[config.mk]
export PLATFORM = asap7
export DESIGN_NAME = zrc_hist_seq
export DESIGN_NICKNAME = d
export VERILOG_FILES = /design/src/rtl/zrc_hist_seq.sv
export SDC_FILE = /design/constraint.sdc
export NUM_CORES = 1
export LEC_CHECK = 0
export CORE_ASPECT_RATIO = 1.1
export CORE_UTILIZATION = 60
export CORNER = WC
export CTS_CLUSTER_DIAMETER = 20
export DETAILED_ROUTE_END_ITERATION = 8
export DONT_BUFFER_PORTS = 1
export MAX_ROUTING_LAYER = M5
export PLACE_DENSITY = 0.88
export SETUP_SLACK_MARGIN = 50.0
export SYNTH_ARGS = -nofsm -noshare
export SYNTH_HDL_FRONTEND = slang
export SYNTH_SLANG_ARGS = --single-unit
[constraint.sdc]
# times in ps, capacitances in fF
create_clock -name i_clk -period 850 [get_ports i_clk]
set_clock_uncertainty 20 [all_clocks]
set_input_delay 170 -clock i_clk [delete_from_list [all_inputs] [get_ports i_clk]]
set_output_delay 170 -clock i_clk [all_outputs]
set_load 1 [all_outputs]
[src/rtl/zrc_hist_seq.sv]
// -----------------------------------------------------------------------------
// zrc_hist_seq
//   Frame-level sequencer for the ZRC histogram / DDE path. While the field is
//   active it gates histogram accumulation. During vertical blanking it walks
//   the histogram RAM for the map/CDF builder, flips the ping-pong map bank
//   and then zeroes the histogram for the next frame. After every reset it
//   clears the whole histogram before accepting a frame.
//
// Ports
//   i_clk         single clock, rising edge
//   i_rst         synchronous reset, active low
//   i_field_vld   frame valid from sensor timing
//   i_line_vld    line valid, qualifies pixels
//   i_freeze      1 = keep current map (skip scan and bank swap)
//   i_scan_rdy    map builder accepts the current scan address
//   o_hist_wr_en  accumulate enable to histogram RAM (1-cycle latency)
//   o_scan_vld    scan address valid
//   o_scan_addr   bin being scanned (0 outside the scan)
//   o_scan_last   marks the final bin of the scan
//   o_clr_en      write-zero enable to histogram RAM
//   o_clr_addr    bin being cleared (0 outside a clear)
//   o_map_bank    map table bank used by pixel mapping
//   o_map_done    1-cycle pulse, new map bank selected
//   o_overrun     1-cycle pulse, field started while the sequencer was busy
//   o_busy        sequencer is in INIT, SCAN, SWAP or CLEAR
//   o_frame_cnt   number of frames accumulated, wraps
// -----------------------------------------------------------------------------
module zrc_hist_seq #(
  parameter int HIST_RAM_AW = 14,
  parameter int FRM_CNT_W   = 8
) (
  input  logic                   i_clk,
  input  logic                   i_rst,
  input  logic                   i_field_vld,
  input  logic                   i_line_vld,
  input  logic                   i_freeze,
  input  logic                   i_scan_rdy,
  output logic                   o_hist_wr_en,
  output logic                   o_scan_vld,
  output logic [HIST_RAM_AW-1:0] o_scan_addr,
  output logic                   o_scan_last,
  output logic                   o_clr_en,
  output logic [HIST_RAM_AW-1:0] o_clr_addr,
  output logic                   o_map_bank,
  output logic                   o_map_done,
  output logic                   o_overrun,
  output logic                   o_busy,
  output logic [FRM_CNT_W-1:0]   o_frame_cnt
);

  typedef enum logic [2:0] {
    ST_INIT,
    ST_IDLE,
    ST_ACCUM,
    ST_SCAN,
    ST_SWAP,
    ST_CLEAR
  } state_t;

  // Final bin is detected by comparing against all-ones, never by wrap.
  localparam logic [HIST_RAM_AW-1:0] ADDR_LAST = '1;
  localparam logic [HIST_RAM_AW-1:0] ADDR_ONE  = {{(HIST_RAM_AW-1){1'b0}}, 1'b1};
  localparam logic [FRM_CNT_W-1:0]   FRM_ONE   = {{(FRM_CNT_W-1){1'b0}}, 1'b1};

  state_t                 state;
  logic                   field_q;
  logic                   field_rise;
  logic                   field_fall;
  logic [HIST_RAM_AW-1:0] scan_addr_inc;
  logic [HIST_RAM_AW-1:0] clr_addr_inc;

  assign field_rise    = i_field_vld & ~field_q;
  assign field_fall    = ~i_field_vld & field_q;
  assign scan_addr_inc = o_scan_addr + ADDR_ONE;
  assign clr_addr_inc  = o_clr_addr + ADDR_ONE;

  // NOTE: every state and output bit is a flop updated with non-blocking
  // assignments; a later assignment in the same pass overrides an earlier
  // default, which is how the one-cycle pulses fall back to 0.
  always_ff @(posedge i_clk) begin
    if (!i_rst) begin
      // Reset aborts any phase at once; the map bank returns to 0 so a swap
      // can never be left half done.
      state        <= ST_INIT;
      field_q      <= 1'b0;
      o_hist_wr_en <= 1'b0;
      o_scan_vld   <= 1'b0;
      o_scan_addr  <= '0;
      o_scan_last  <= 1'b0;
      o_clr_en     <= 1'b0;
      o_clr_addr   <= '0;
      o_map_bank   <= 1'b0;
      o_map_done   <= 1'b0;
      o_overrun    <= 1'b0;
      o_busy       <= 1'b0;
      o_frame_cnt  <= '0;
    end else begin
      field_q      <= i_field_vld;
      o_hist_wr_en <= 1'b0;
      o_map_done   <= 1'b0;
      o_overrun    <= 1'b0;

      // A field starting while blanking work is in progress is reported and
      // dropped; the sequence itself carries on untouched. Back in IDLE the
      // registered field copy is already high, so no rising edge is seen
      // until the following frame.
      if (field_rise && (state inside {ST_INIT, ST_SCAN, ST_SWAP, ST_CLEAR}))
        o_overrun <= 1'b1;

      case (state)
        ST_INIT: begin
          o_busy <= 1'b1;
          if (!o_clr_en) begin
            // First cycle out of reset: start the clear at bin 0.
            o_clr_en   <= 1'b1;
            o_clr_addr <= '0;
          end else if (o_clr_addr == ADDR_LAST) begin
            o_clr_en   <= 1'b0;
            o_clr_addr <= '0;
            o_busy     <= 1'b0;
            state      <= ST_IDLE;
          end else begin
            o_clr_addr <= clr_addr_inc;
          end
        end

        ST_IDLE: begin
          if (field_rise) begin
            state        <= ST_ACCUM;
            // Pixel on the very first field cycle is accumulated too.
            o_hist_wr_en <= i_line_vld;
          end
        end

        ST_ACCUM: begin
          if (field_fall) begin
            o_frame_cnt <= o_frame_cnt + FRM_ONE;
            o_busy      <= 1'b1;
            // Freeze is only looked at here; changes later in the blanking
            // interval take effect on the next frame.
            if (i_freeze) begin
              state      <= ST_CLEAR;
              o_clr_en   <= 1'b1;
              o_clr_addr <= '0;
            end else begin
              state       <= ST_SCAN;
              o_scan_vld  <= 1'b1;
              o_scan_addr <= '0;
              o_scan_last <= 1'b0;
            end
          end else begin
            o_hist_wr_en <= i_field_vld & i_line_vld;
          end
        end

        ST_SCAN: begin
          // o_scan_vld is held high for the whole state, so i_scan_rdy alone
          // completes a handshake.
          if (i_scan_rdy) begin
            if (o_scan_addr == ADDR_LAST) begin
              state       <= ST_SWAP;
              o_scan_vld  <= 1'b0;
              o_scan_addr <= '0;
              o_scan_last <= 1'b0;
              o_map_bank  <= ~o_map_bank;
              o_map_done  <= 1'b1;
            end else begin
              o_scan_addr <= scan_addr_inc;
              o_scan_last <= (scan_addr_inc == ADDR_LAST);
            end
          end
        end

        ST_SWAP: begin
          state      <= ST_CLEAR;
          o_clr_en   <= 1'b1;
          o_clr_addr <= '0;
        end

        ST_CLEAR: begin
          if (o_clr_addr == ADDR_LAST) begin
            o_clr_en   <= 1'b0;
            o_clr_addr <= '0;
            o_busy     <= 1'b0;
            state      <= ST_IDLE;
          end else begin
            o_clr_addr <= clr_addr_inc;
          end
        end

        default: begin
          state <= ST_INIT;
        end
      endcase
    end
  end

endmodule

* Word level (Yosys, flattened, before mapping)
Cells that the tools add are included.
** Operators by class
- $add $sub $neg :: 3
- Multiply operators :: 0
- Div/mod/pow operators :: 0
- $lt $le $gt $ge :: 0
- Equality and inequality tests :: 16
- Shift-type cells :: 0
- Mux-type cells :: 41
- Bitwise operators :: 6
- Reduce and logical (&&, ||, !) cells :: 15
** Operators with widths (count)
- 14-bit two-way mux :: 8
- 14-bit one-hot mux with 4 select lines :: 1
- 14-bit == test, second input constant :: 3
- 14-bit by 1-bit adder with 14-bit output, second input constant :: 2
- 14-bit one-hot mux with 2 select lines :: 1
- 3-bit two-way mux :: 7
- 1-bit two-way mux :: 18
- 3-bit one-hot mux with 6 select lines :: 1
- 2-bit inequality test, second input constant :: 6
- 3-bit AND reduction :: 4
- 5-bit AND reduction :: 2
- 8-bit by 1-bit adder with 8-bit output, second input constant :: 1
- 4-bit AND reduction :: 2
- 4-bit nonzero test :: 2
- 3-bit by 2-bit == test with 1-bit output, second input constant :: 2
- 3-bit == test, second input constant :: 2
- 1-bit one-hot mux with 2 select lines :: 3
- 2-bit by 1-bit inequality test with 1-bit output, second input constant :: 2
- 1-bit one-hot mux with 4 select lines :: 1
- 1-bit bitwise AND :: 3
- 3-bit by 1-bit == test with 1-bit output, second input constant :: 1
- 3-bit zero test :: 1
- 1-bit NOT :: 3
- 1-bit one-hot mux with 3 select lines :: 1
- 4 further kinds :: 4
** Word-level totals
- Flip-flop bits (word level) :: 48
- Latch bits :: 0
- Memory bits (writable) :: 0
- ROM bits :: 0
- Input bits :: 6
- Output and inout bits :: 44
- Logic and storage cells :: 94
- Memories kept :: 0

* Depth between registers and ports, before layout
Gate-level depths: netlist of run 1.
- Depth in word-level cells :: 5
- Mapped depth :: 8
- Mapped depth without buffers :: 6

* Least setup slack after synthesis of run 1
OpenSTA, ideal clock, no wires.
- Path kind :: input to register
- Start point :: input i_field_vld
- End point :: register o_frame_cnt[7]
- Setup time :: 28.1 ps
- Arrival time :: 492.6 ps
- Data required time :: 801.9 ps
- Slack :: 309.2 ps
- Stages :: 6
- Path buffers :: 0
- Cells stage by stage :: OR3x1 -> OR5x1 -> OR3x1 -> OR3x1 -> XNOR2x2 -> AND2x2
** Between the ends
- Longest elaborated chain between the ends :: 3
** Ends and longest elaborated chain
- start, declared :: RTL line 34 : input logic i_field_vld,
- 1-bit NOT :: RTL line 73 : assign field_fall = ~i_field_vld & field_q;
- 1-bit bitwise AND :: RTL line 73
- 2-bit AND reduction (no line)
- end signal, assigned :: RTL line 137 : o_frame_cnt <= o_frame_cnt + FRM_ONE;
- end, declared :: RTL line 48 : output logic [FRM_CNT_W-1:0] o_frame_cnt
No other way between the ends.
A chain may end at the register's enable or synchronous reset.

* Worst setup path in the final report of run 1
- Start point :: register state[0]
- End point :: register o_clr_addr[10]
** Between the ends
- Longest elaborated chain between the ends :: 3
- Elaborated cells on any way between the ends :: 9
- Those cells by class :: eq/ne (5); mux (1); reduce/logical (3)
** Ends and longest elaborated chain
- start, declared :: RTL line 65 : state_t state;
- start signal, assigned :: RTL line 84 : state <= ST_INIT;
- start signal, assigned :: RTL line 121 : state <= ST_IDLE;
- start signal, assigned :: RTL line 129 : state <= ST_ACCUM;
- 3-bit == test (tied with other cells) :: RTL line 110 : case (state)
- 4-bit nonzero test (no line) or 2-bit inequality test (tied branches)
- 3-bit AND reduction (no line)
- end signal, assigned :: RTL line 123 : o_clr_addr <= clr_addr_inc;
- end signal, assigned :: RTL line 187 : o_clr_addr <= clr_addr_inc;
- end, declared :: RTL line 43 : output logic [HIST_RAM_AW-1:0] o_clr_addr,
Several ways; a longest one is shown, not always the timed one.

==> run_results.csv, run 1 <==
group,metric,value,unit
status,outcome,"completed",
routing,wirelength,641,um
die,start_util,61.6,%
routing,wl_m2,231,um
die,fp.dieH,10.3,um
synth,ys_seq_area_share,37.6,%
timing,hold_violations,0,
timing,drv_slew,0,
power,power.share.clock,31.0,%
timing,fin_crit,543,ps
die,die_w,9.51,um
finish,multiInputGateArea,19.0,um^2
routing,vias,2558,
synth,syn_area,37.2,um^2
clock_tree,clock-sinks,48,
timing,max_freq,1840,MHz
timing,slew_headroom,40.0,%
finish,final_core_util,62.7,%
placement,dp_hpwl,479,um
clock_tree,ctsLongestPathBuffers,2,
die,io_pins,50,
die,core,60.4,um^2
timing,worstMarginPinSlew,192,ps
routing,dr.pass1.iters,2,
global_routing,grt_pass1_vias,2476,
clock_tree,cts_tree,"built",
power,p_sw_share,20.9,%
clock_tree,cts_resized,0,
synth,synthDistinctLibCells,31,
power,p_switching,0.0168,mW
clock_tree,clock_latency,83,ps
global_routing,grt-ovfl-total,0,
finish,final_nets,306,
power,p_per_area,2110,mW/mm^2
worst_hold_path,hp-class,"in2reg",
critical_path,path_class,"reg2reg",
routing,routed-wl-m3,322,um
synth,synth_cells,314,
global_routing,grt_pass1_wl,1.03,mm
finish,fillCellCount,314,
power,ir_worst_vdd,0.696,mV
routing,drt_iter0_markers,77,
synth,synth_area_leaders,"DFFHQNx1, AND3x1, INVx1",
clock_tree,cts_setup_buffers,0,
timing,fin_setup_tns,0,ps
synth,synth_fp_nets,320,
routing,wl_m4,65,um
power,p_seq_share,66.2,%
power,internal_power,0.0628,mW
critical_path,crit_arrival,585,ps
routing,drc,0,
power,pwr-share-comb,2.8,%
global_routing,grt_max_degree,32,
placement,gp_congestion,0.591,
power,power,0.0801,mW
clock_tree,path_clk_slew,65,ps
finish,layout_commonest_cell,"INVx1",
clock_tree,cts_buffers,5,
finish,seq_area,14.0,um^2
synth,netlist.area_leader.share,37.6,%
clock_tree,cts_hold_buffers,0,
critical_path,critPathMaxFanout,13,
die,dieArea,97.5,um^2
synth,synth_seq_cells,48,
run,max_cap_viol_count,0,
global_routing,grtUsageTotal,10.7,%
timing,period_share,63.9,%
power,leakagePower,486,nW
critical_path,critPathLaunchType,"flop",
critical_path,cp-end-kind,"flop",
routing,routedWlPerCell,1.78,um
routing,ant_nets,0,
die,num_rows,30,
finish,syn_to_final_growth,1.84,%
placement,portBuffers,0,
finish,antenna_cells,0,
synth,synth.avg_cell_area,0.118,um^2
synth,synth_warnings,1,
clock_tree,h-tree-depth,2,
synth,yosys.area.top_type,"DFFHQNx1",
timing,rsz0062_at_grt,"false",
timing,finalSetupViolCount,0,
critical_path,critical_path_required,892,ps
routing,vias_per_cell,7.11,
clock_tree,cts-root-buf,"BUFx2",
finish,final_cell_mix,"INVx1, DFFHQNx1, AND3x1, AND2x2, OR3x1",
finish,layout-drive-gt1-share,21.7,%
==> cell type report <==
cell class,count,area share (%)
multi-input combinational,190,50.2
inverter,55,6.51
tap,60,4.62
clock buffer,7,1.69
sequential,48,37.0
==> worst max-delay path: stages, from the launching register on <==
cell,delay (ps)
DFFHQNx1,159
INVx3,38
NAND2x1,38
OAI21x1,70
OR4x1,107
XNOR2x2,57
AND2x2,29
==> power by group through the flow <==
stage | clock network [mW] | registers (mW) | logic, mW
after floorplan | 0 | 0.0551 | 0.00272
after global placement | 0 | 0.0552 | 0.00224
after detailed placement | 0 | 0.0552 | 0.00225
after CTS | 0.0251 | 0.0530 | 0.00226
after global routing | 0.0261 | 0.0530 | 0.00236
final | 0.0248 | 0.0530 | 0.00225
==> flip-flops by register name (all words and copies together) (netlist names) <==
name,count
o_frame_cnt,8
o_map_bank,1
o_map_done,1
o_clr_addr,14
o_scan_addr,14
o_overrun,1
field_q,1
state,3
o_scan_last,1
o_hist_wr_en,1
o_busy,1
o_clr_en,1
o_scan_vld,1
==> worst paths after layout <==
check,startpoint,to,slack [ps],cells after the start
max,state[0]$_SDFFE_PN0P_,o_clr_addr[10]$_SDFFE_PN0P_,307,6
min reg2reg,o_frame_cnt[3]$_SDFFE_PN0P_,o_frame_cnt[4]$_SDFFE_PN0P_,77,2
min,i_line_vld,o_hist_wr_en$_SDFF_PN0_,58,1
max reg2reg,state[0]$_SDFFE_PN0P_,o_clr_addr[10]$_SDFFE_PN0P_,307,6
==> cells in the mapped netlist <==
cell       n
AND2x2    21
AND3x1    27
AND3x2     1
AND4x1     4
AO21x1    16
AO221x1    1
AO221x2    1
AO22x1     1
AO32x1     5
AOI21x1    7
AOI221x1   1
BUFx2     16
BUFx3      1
BUFx4      1
BUFx4f     3
DFFHQNx1  48
INVx1     53
INVx3      2
NAND2x1   16
NOR2x1     4
OA211x2    7
OA21x2     7
OAI21x1   17
OR2x2      8
OR2x4      1
OR3x1     19
OR3x2      2
OR4x1     13
OR4x2      1
OR5x1      3
XNOR2x2    7
==> through the flow <==
| stage | hold slack, ps | cells | worst slack, ps | instance area, um^2 |
|---|---|---|---|---|
| 3_5_place_dp | 80.3 | 353 | 299 | 37.2 |
| 6_report | 58.0 | 360 | 307 | 37.9 |
| 4_1_cts | 54.9 | 360 | 309 | 37.9 |
| 5_1_grt | 50.9 | 360 | 289 | 37.9 |
| 2_1_floorplan | 74.4 | 314 | 309 | 37.2 |
| 3_3_place_gp | 80.1 | 353 | 302 | 37.2 |
==> cell families (layout without fill, tap and decap cells) <==
kind of cell           Yosys count  after routing  synth area share (%)
XOR/XNOR                         7              7                  3.02
flip-flops                      48             48                  37.6
buffers and inverters           76             62                  11.2
AND/OR/NAND/NOR                120            120                  29.4
AO/OA/AOI/OAI                   63             63                  18.7
==> per-layer routing <==
| layer | GRT usage, % | part of all wire [%] | vias to the layer above |
|---|---|---|---|
| M7 | - | 0 | - |
| M6 | - | 0 | 0 |
| M5 | 2.21 | 3.4 | 0 |
| M4 | 3.36 | 10 | 26 |
| M3 | 17.9 | 50 | 152 |
| M2 | 16.3 | 36 | 1363 |
| M1 | - | - | 1017 |
(Power assumes the default switching activity.)
==> inputs of run 2 (changes only) <==
clock period = 560 ps   (was 850 ps; I/O delays follow)
==> run 2 against run 1 <==
Non-clock buffer count increased by 12. Die area unchanged. Flip-flop and latch count unchanged. Hold slack got worse by 53 ps. Sequential share of layout area decreased by 0.79 points. Design area increased by 2.2%. Critical path depth unchanged. Clock power increased by 45%. Cell count increased by 3.3%. Routed wire length increased by 4.7%. Via count increased by 1.5%. Count of clock-buffer cells in the layout unchanged. Critical path type unchanged. Critical endpoint is now o_frame_cnt[7]$_SDFFE_PN0P_.
==> run_results.csv, run 2 (synthesized netlist as in run 1, its figures left out) <==
group,metric,value,unit
routing,ant_nets,0,
power,power,0.120,mW
die,num_rows,30,
worst_hold_path,hp-class,"in2reg",
clock_tree,h-tree-depth,2,
timing,finalSetupViolCount,0,
power,leakagePower,502,nW
timing,period_share,89.3,%
finish,fillCellCount,316,
critical_path,crit_arrival,544,ps
placement,gp_congestion,0.593,
timing,worstMarginPinSlew,127,ps
die,core,60.4,um^2
critical_path,cp-end-kind,"flop",
clock_tree,clock_latency,83,ps
routing,vias,2597,
critical_path,crit_chain,"OR3x1, OR5x1, OR3x1, OR3x1, XNOR2x2, AND2x2",
timing,hold_violations,0,
timing,slew_headroom,60.3,%
finish,final_cell_mix,"INVx1, DFFHQNx1, AND3x1, AND2x2, OR3x1",
worst_hold_path,min_to,"o_frame_cnt[3]$_SDFFE_PN0P_",
die,io_pins,50,
finish,fin_cells,372,
finish,layout_commonest_cell,"INVx1",
critical_path,critPathLaunchType,"flop",
timing,rsz0062_at_grt,"false",
routing,wl_m4,73,um
placement,portBuffers,0,
finish,syn_to_final_growth,4.08,%
timing,fin_crit,500,ps
die,dieArea,97.5,um^2
die,start_util,61.6,%
global_routing,grt_max_degree,20,
finish,antenna_cells,0,
global_routing,grt-ovfl-total,0,
critical_path,path_delay_family,"simple AND/OR/NAND/NOR gates",
die,fp.dieH,10.3,um
worst_hold_path,holdPathStages,1,
routing,routedWlPerCell,1.80,um
routing,dr.pass1.iters,4,
routing,wl_m2,225,um
routing,drc,0,
finish,top_regs,"o_clr_addr x14, o_scan_addr x14, o_frame_cnt x8",
placement,dp_cells,359,
routing,wirelength,671,um
timing,max_freq,2000,MHz
power,p_per_area,3110,mW/mm^2
clock_tree,cts-root-buf,"BUFx2",
clock_tree,ctsLongestPathBuffers,2,
global_routing,grt_pass1_wl,1.07,mm
critical_path,ff2ff_path_depth,6,
critical_path,rr_startpoint,"field_q$_SDFF_PN0_",
run,max_cap_viol_count,0,
global_routing,grt_pass1_vias,2430,
critical_path,path_class,"reg2reg",
global_routing,grtUsageTotal,11.3,%
worst_hold_path,min_from,"i_rst",
status,outcome,"completed",
power,ir_worst_vdd,1.01,mV
routing,routed-wl-m3,341,um
routing,vias_per_cell,6.98,
die,die_w,9.51,um
critical_path,cp_common_cell,"OR3x1",
critical_path,critPathMaxFanout,5,
clock_tree,clock-sinks,48,
routing,drt_iter0_markers,54,
critical_path,crit_path_max_incr_delay,111,ps
placement,dp_hpwl,509,um
finish,layout-drive-gt1-share,24.7,%
clock_tree,cts_buffers,5,
finish,final_nets,318,
critical_path,worstReg2RegEnd,"o_frame_cnt[7]$_SDFFE_PN0P_",
clock_tree,cts_tree,"built",
critical_path,rrSetupSlack,60,ps
timing,fin_setup_tns,0,ps
critical_path,path_buf_inv,0,
timing,drv_slew,0,
critical_path,cp_slowest_cell,"DFFHQNx1",
clock_tree,path_clk_slew,63,ps
critical_path,critical_path_required,604,ps
run 2: cell count changes in the layout (fill, tap and decap cells not counted):
cell    delta
BUFx2     +11
BUFx10     -1
BUFx4f     +2
run 2: routing by layer:
metal	GRT usage, %	vias to the layer above	share of wire [%]
M7	-	-	0
M6	-	0	0
M5	2.75	0	4.5
M4	3.53	33	11
M3	19.0	166	51
M2	16.9	1357	34
M1	-	1041	-
run 2: cell type report:
type / count / area, um^2 / share of cell area [%]
multi-input cells: 190 / 19.0 / 49.1
clock buffers: 7 / 0.598 / 1.54
inverters: 55 / 2.46 / 6.37
flip-flops and latches: 48 / 14.0 / 36.2
repair buffers: 12 / 0.875 / 2.26
well taps: 60 / 1.75 / 4.52
run 2: worst max path at each step:
| stage | startpoint | cells after the start | end | slack, ps |
|---|---|---|---|---|
| CTS | o_clr_addr[3]$_SDFFE_PN0P_ | 6 | state[2]$_SDFFE_PN0P_ | 53 |
| global placement | o_clr_addr[2]$_SDFFE_PN0P_ | 6 | state[2]$_SDFFE_PN0P_ | 64 |
| finish | field_q$_SDFF_PN0_ | 6 | o_frame_cnt[7]$_SDFFE_PN0P_ | 60 |
| floorplan | o_clr_addr[2]$_SDFFE_PN0P_ | 7 | state[2]$_SDFFE_PN0P_ | 48 |
| global route | o_clr_addr[1]$_SDFFE_PN0P_ | 6 | state[2]$_SDFFE_PN0P_ | 51 |
| detailed placement | o_clr_addr[2]$_SDFFE_PN0P_ | 6 | state[2]$_SDFFE_PN0P_ | 57 |
run 2: repair_timing:
action,in CTS,in global routing
hold buffers,2,1
gates resized for setup,0,0
pin swaps,0,1
endpoints found under the setup margin,1,2
setup buffers,1,2
endpoints found under the hold margin,14,1
run 2: power by group:
| part | total, mW | internal, mW | switching (mW) |
|---|---|---|---|
| clock | 0.0360 | 0.0122 | 0.0238 |
| combinational | 0.00396 | 0.00158 | 0.00202 |
| sequential | 0.0803 | 0.0796 | 0.000531 |
| total | 0.120 | 0.0934 | 0.0263 |
run 2: per-stage QoR:
| step | area [um^2] | worst slack (ps) | util, % | hold WS [ps] |
|---|---|---|---|---|
| final | 38.7 | 59.7 | 64.1 | 5.17 |
| after global routing | 38.7 | 50.8 | 64.1 | 0.670 |
| after CTS | 38.5 | 53.5 | 63.7 | 3.71 |
| after detailed placement | 37.7 | 57.3 | 62.4 | 79.5 |
| after global placement | 37.7 | 63.9 | 62.4 | 80.0 |
| after floorplan | 37.2 | 47.9 | - | 74.4 |
==> inputs of run 3 (changes only) <==
HOLD_SLACK_MARGIN = 10.0   (was default)
==> run 3 against run 2 <==
Global-route usage about the same. Via count increased by 1.0%. Maximum frequency about the same. Total power about the same. Hold slack improved by 14 ps. First-iteration DRC count decreased by 7.4%. Critical path type unchanged. Sequential share of layout area decreased by 0.068 points.
==> run_results.csv, run 3 (synthesized netlist as in run 1, its figures left out) <==
group,metric,value,unit
status,outcome,"completed",
timing,setup_ws,60.1,ps
critical_path,crit_path_max_incr_delay,110,ps
routing,vias,2624,
timing,fin_setup_tns,0,ps
timing,finalSetupViolCount,0,
global_routing,grt_pass1_vias,2439,
clock_tree,cts_resized,0,
placement,gp_congestion,0.593,
global_routing,grt_max_degree,20,
timing,timing.hold.ws,18.7,ps
placement,place_ws,57.3,ps
placement,dp_cells,359,
finish,antenna_cells,0,
finish,top_regs,"o_clr_addr x14, o_scan_addr x14, o_frame_cnt x8",
power,ir_worst_vdd,1.00,mV
die,dieArea,97.5,um^2
timing,worstMarginPinSlew,126,ps
routing,vias_per_cell,7.03,
finish,final_cell_mix,"INVx1, DFFHQNx1, AND3x1, AND2x2, OR3x1",
worst_hold_path,hp-class,"in2reg",
critical_path,path_delay_family,"simple AND/OR/NAND/NOR gates",
die,core,60.4,um^2
critical_path,crit_arrival,543,ps
critical_path,critPathLaunchType,"flop",
finish,layout-drive-gt1-share,24.9,%
routing,ant_nets,0,
routing,routedWlPerCell,1.82,um
critical_path,cp_common_cell,"OR3x1",
clock_tree,cts_buffers,5,
critical_path,crit_chain,"OR3x1, OR5x1, OR3x1, OR3x1, XNOR2x2, AND2x2",
power,leakagePower,503,nW
timing,rsz0062_at_grt,"false",
critical_path,cp_num_cells,6,
critical_path,path_class,"reg2reg",
placement,portBuffers,0,
critical_path,cp_slowest_cell,"DFFHQNx1",
finish,fillCellCount,318,
placement,place_area,37.7,um^2
timing,drv_slew,0,
global_routing,grt-ovfl-total,0,
timing,slew_headroom,60.5,%
critical_path,critPathMaxFanout,5,
finish,post-route-cell-area,38.8,um^2
clock_tree,cts-root-buf,"BUFx2",
finish,layout_commonest_cell,"INVx1",
clock_tree,cts_tree,"built",
timing,fin_crit,500,ps
finish,syn_to_final_growth,4.27,%
global_routing,grtUsageTotal,11.3,%
die,fp.dieH,10.3,um
placement,dp_hpwl,509,um
critical_path,ff2ff_path_depth,6,
critical_path,rrSetupSlack,60,ps
die,start_util,61.6,%
routing,drc,0,
clock_tree,path_clk_slew,62,ps
timing,hold_violations,0,
die,num_rows,30,
run,max_cap_viol_count,0,
critical_path,path_buf_inv,0,
routing,dr.pass1.iters,4,
worst_hold_path,holdPathStages,2,
clock_tree,ctsLongestPathBuffers,2,
finish,fin_cells,373,
power,p_per_area,3100,mW/mm^2
clock_tree,clock_latency,83,ps
routing,drt_iter0_markers,50,
global_routing,grt_pass1_wl,1.07,mm
critical_path,critical_path_required,603,ps
timing,max_freq,2000,MHz
die,die_w,9.51,um
timing,period_share,89.3,%
die,io_pins,50,
clock_tree,h-tree-depth,2,
finish,final_nets,319,
clock_tree,clock-sinks,48,
critical_path,cp-end-kind,"flop",
routing,wirelength,677,um
## run 3: cell count changes in the layout (fill, tap and decap cells not counted), sizes merged
cell	before	now
BUF	19	20
## run 3: metrics by stage
stage          util, %  total power, mW
2_1_floorplan        -           0.0875
3_3_place_gp      62.4           0.0869
3_5_place_dp      62.4           0.0870
4_1_cts           63.9            0.121
5_1_grt           64.2            0.123
6_report          64.2            0.120
## run 3: final timing paths
check,startpoint,endpoint
max,field_q$_SDFF_PN0_,o_frame_cnt[7]$_SDFFE_PN0P_
min,i_freeze,o_scan_vld$_SDFFE_PN0P_
max reg2reg,field_q$_SDFF_PN0_,o_frame_cnt[7]$_SDFFE_PN0P_
min reg2reg,o_frame_cnt[3]$_SDFFE_PN0P_,o_frame_cnt[4]$_SDFFE_PN0P_
## run 3: layer usage
| metal | routed length, um | share of wire (%) | vias up | global-route usage, % |
|---|---|---|---|---|
| M1 | - | - | 1043 | - |
| M2 | 225 | 33 | 1392 | 16.9 |
| M3 | 351 | 52 | 161 | 19.1 |
| M4 | 71 | 10 | 28 | 3.53 |
| M5 | 28 | 4.1 | 0 | 2.66 |
| M6 | 0 | 0 | 0 | - |
| M7 | 0 | 0 | - | - |
## run 3: worst reg2reg max path, stage delays in order (launching register included)
cell and delay [ps]:
DFFHQNx1 110, OR3x1 59, OR5x1 95, OR3x1 66, OR3x1 56, XNOR2x2 46
AND2x2 28
## run 3: repair_timing
item | 4_1_cts | 5_1_grt
setup buffers | 1 | 2
hold buffers | 3 | 1
endpoints found under the setup margin | 1 | 2
hold endpoints to repair | 20 | 1
pin swaps | 0 | 1
## run 3: cell type report
class	instances	area [um^2]	share of cell area [%]
repair buffers	13	0.948	2.44
flip-flops and latches	48	14.0	36.1
well taps	60	1.75	4.51
multi-input cells	190	19.0	49.0
inverters	55	2.46	6.36
clock buffers	7	0.598	1.54
## run 3: where the power goes
part	total [mW]	switching [mW]	internal (mW)	leakage [nW]
sequential	0.0803	0.000530	0.0796	122
clock	0.0359	0.0236	0.0122	8.49
combinational	0.00421	0.00219	0.00165	372
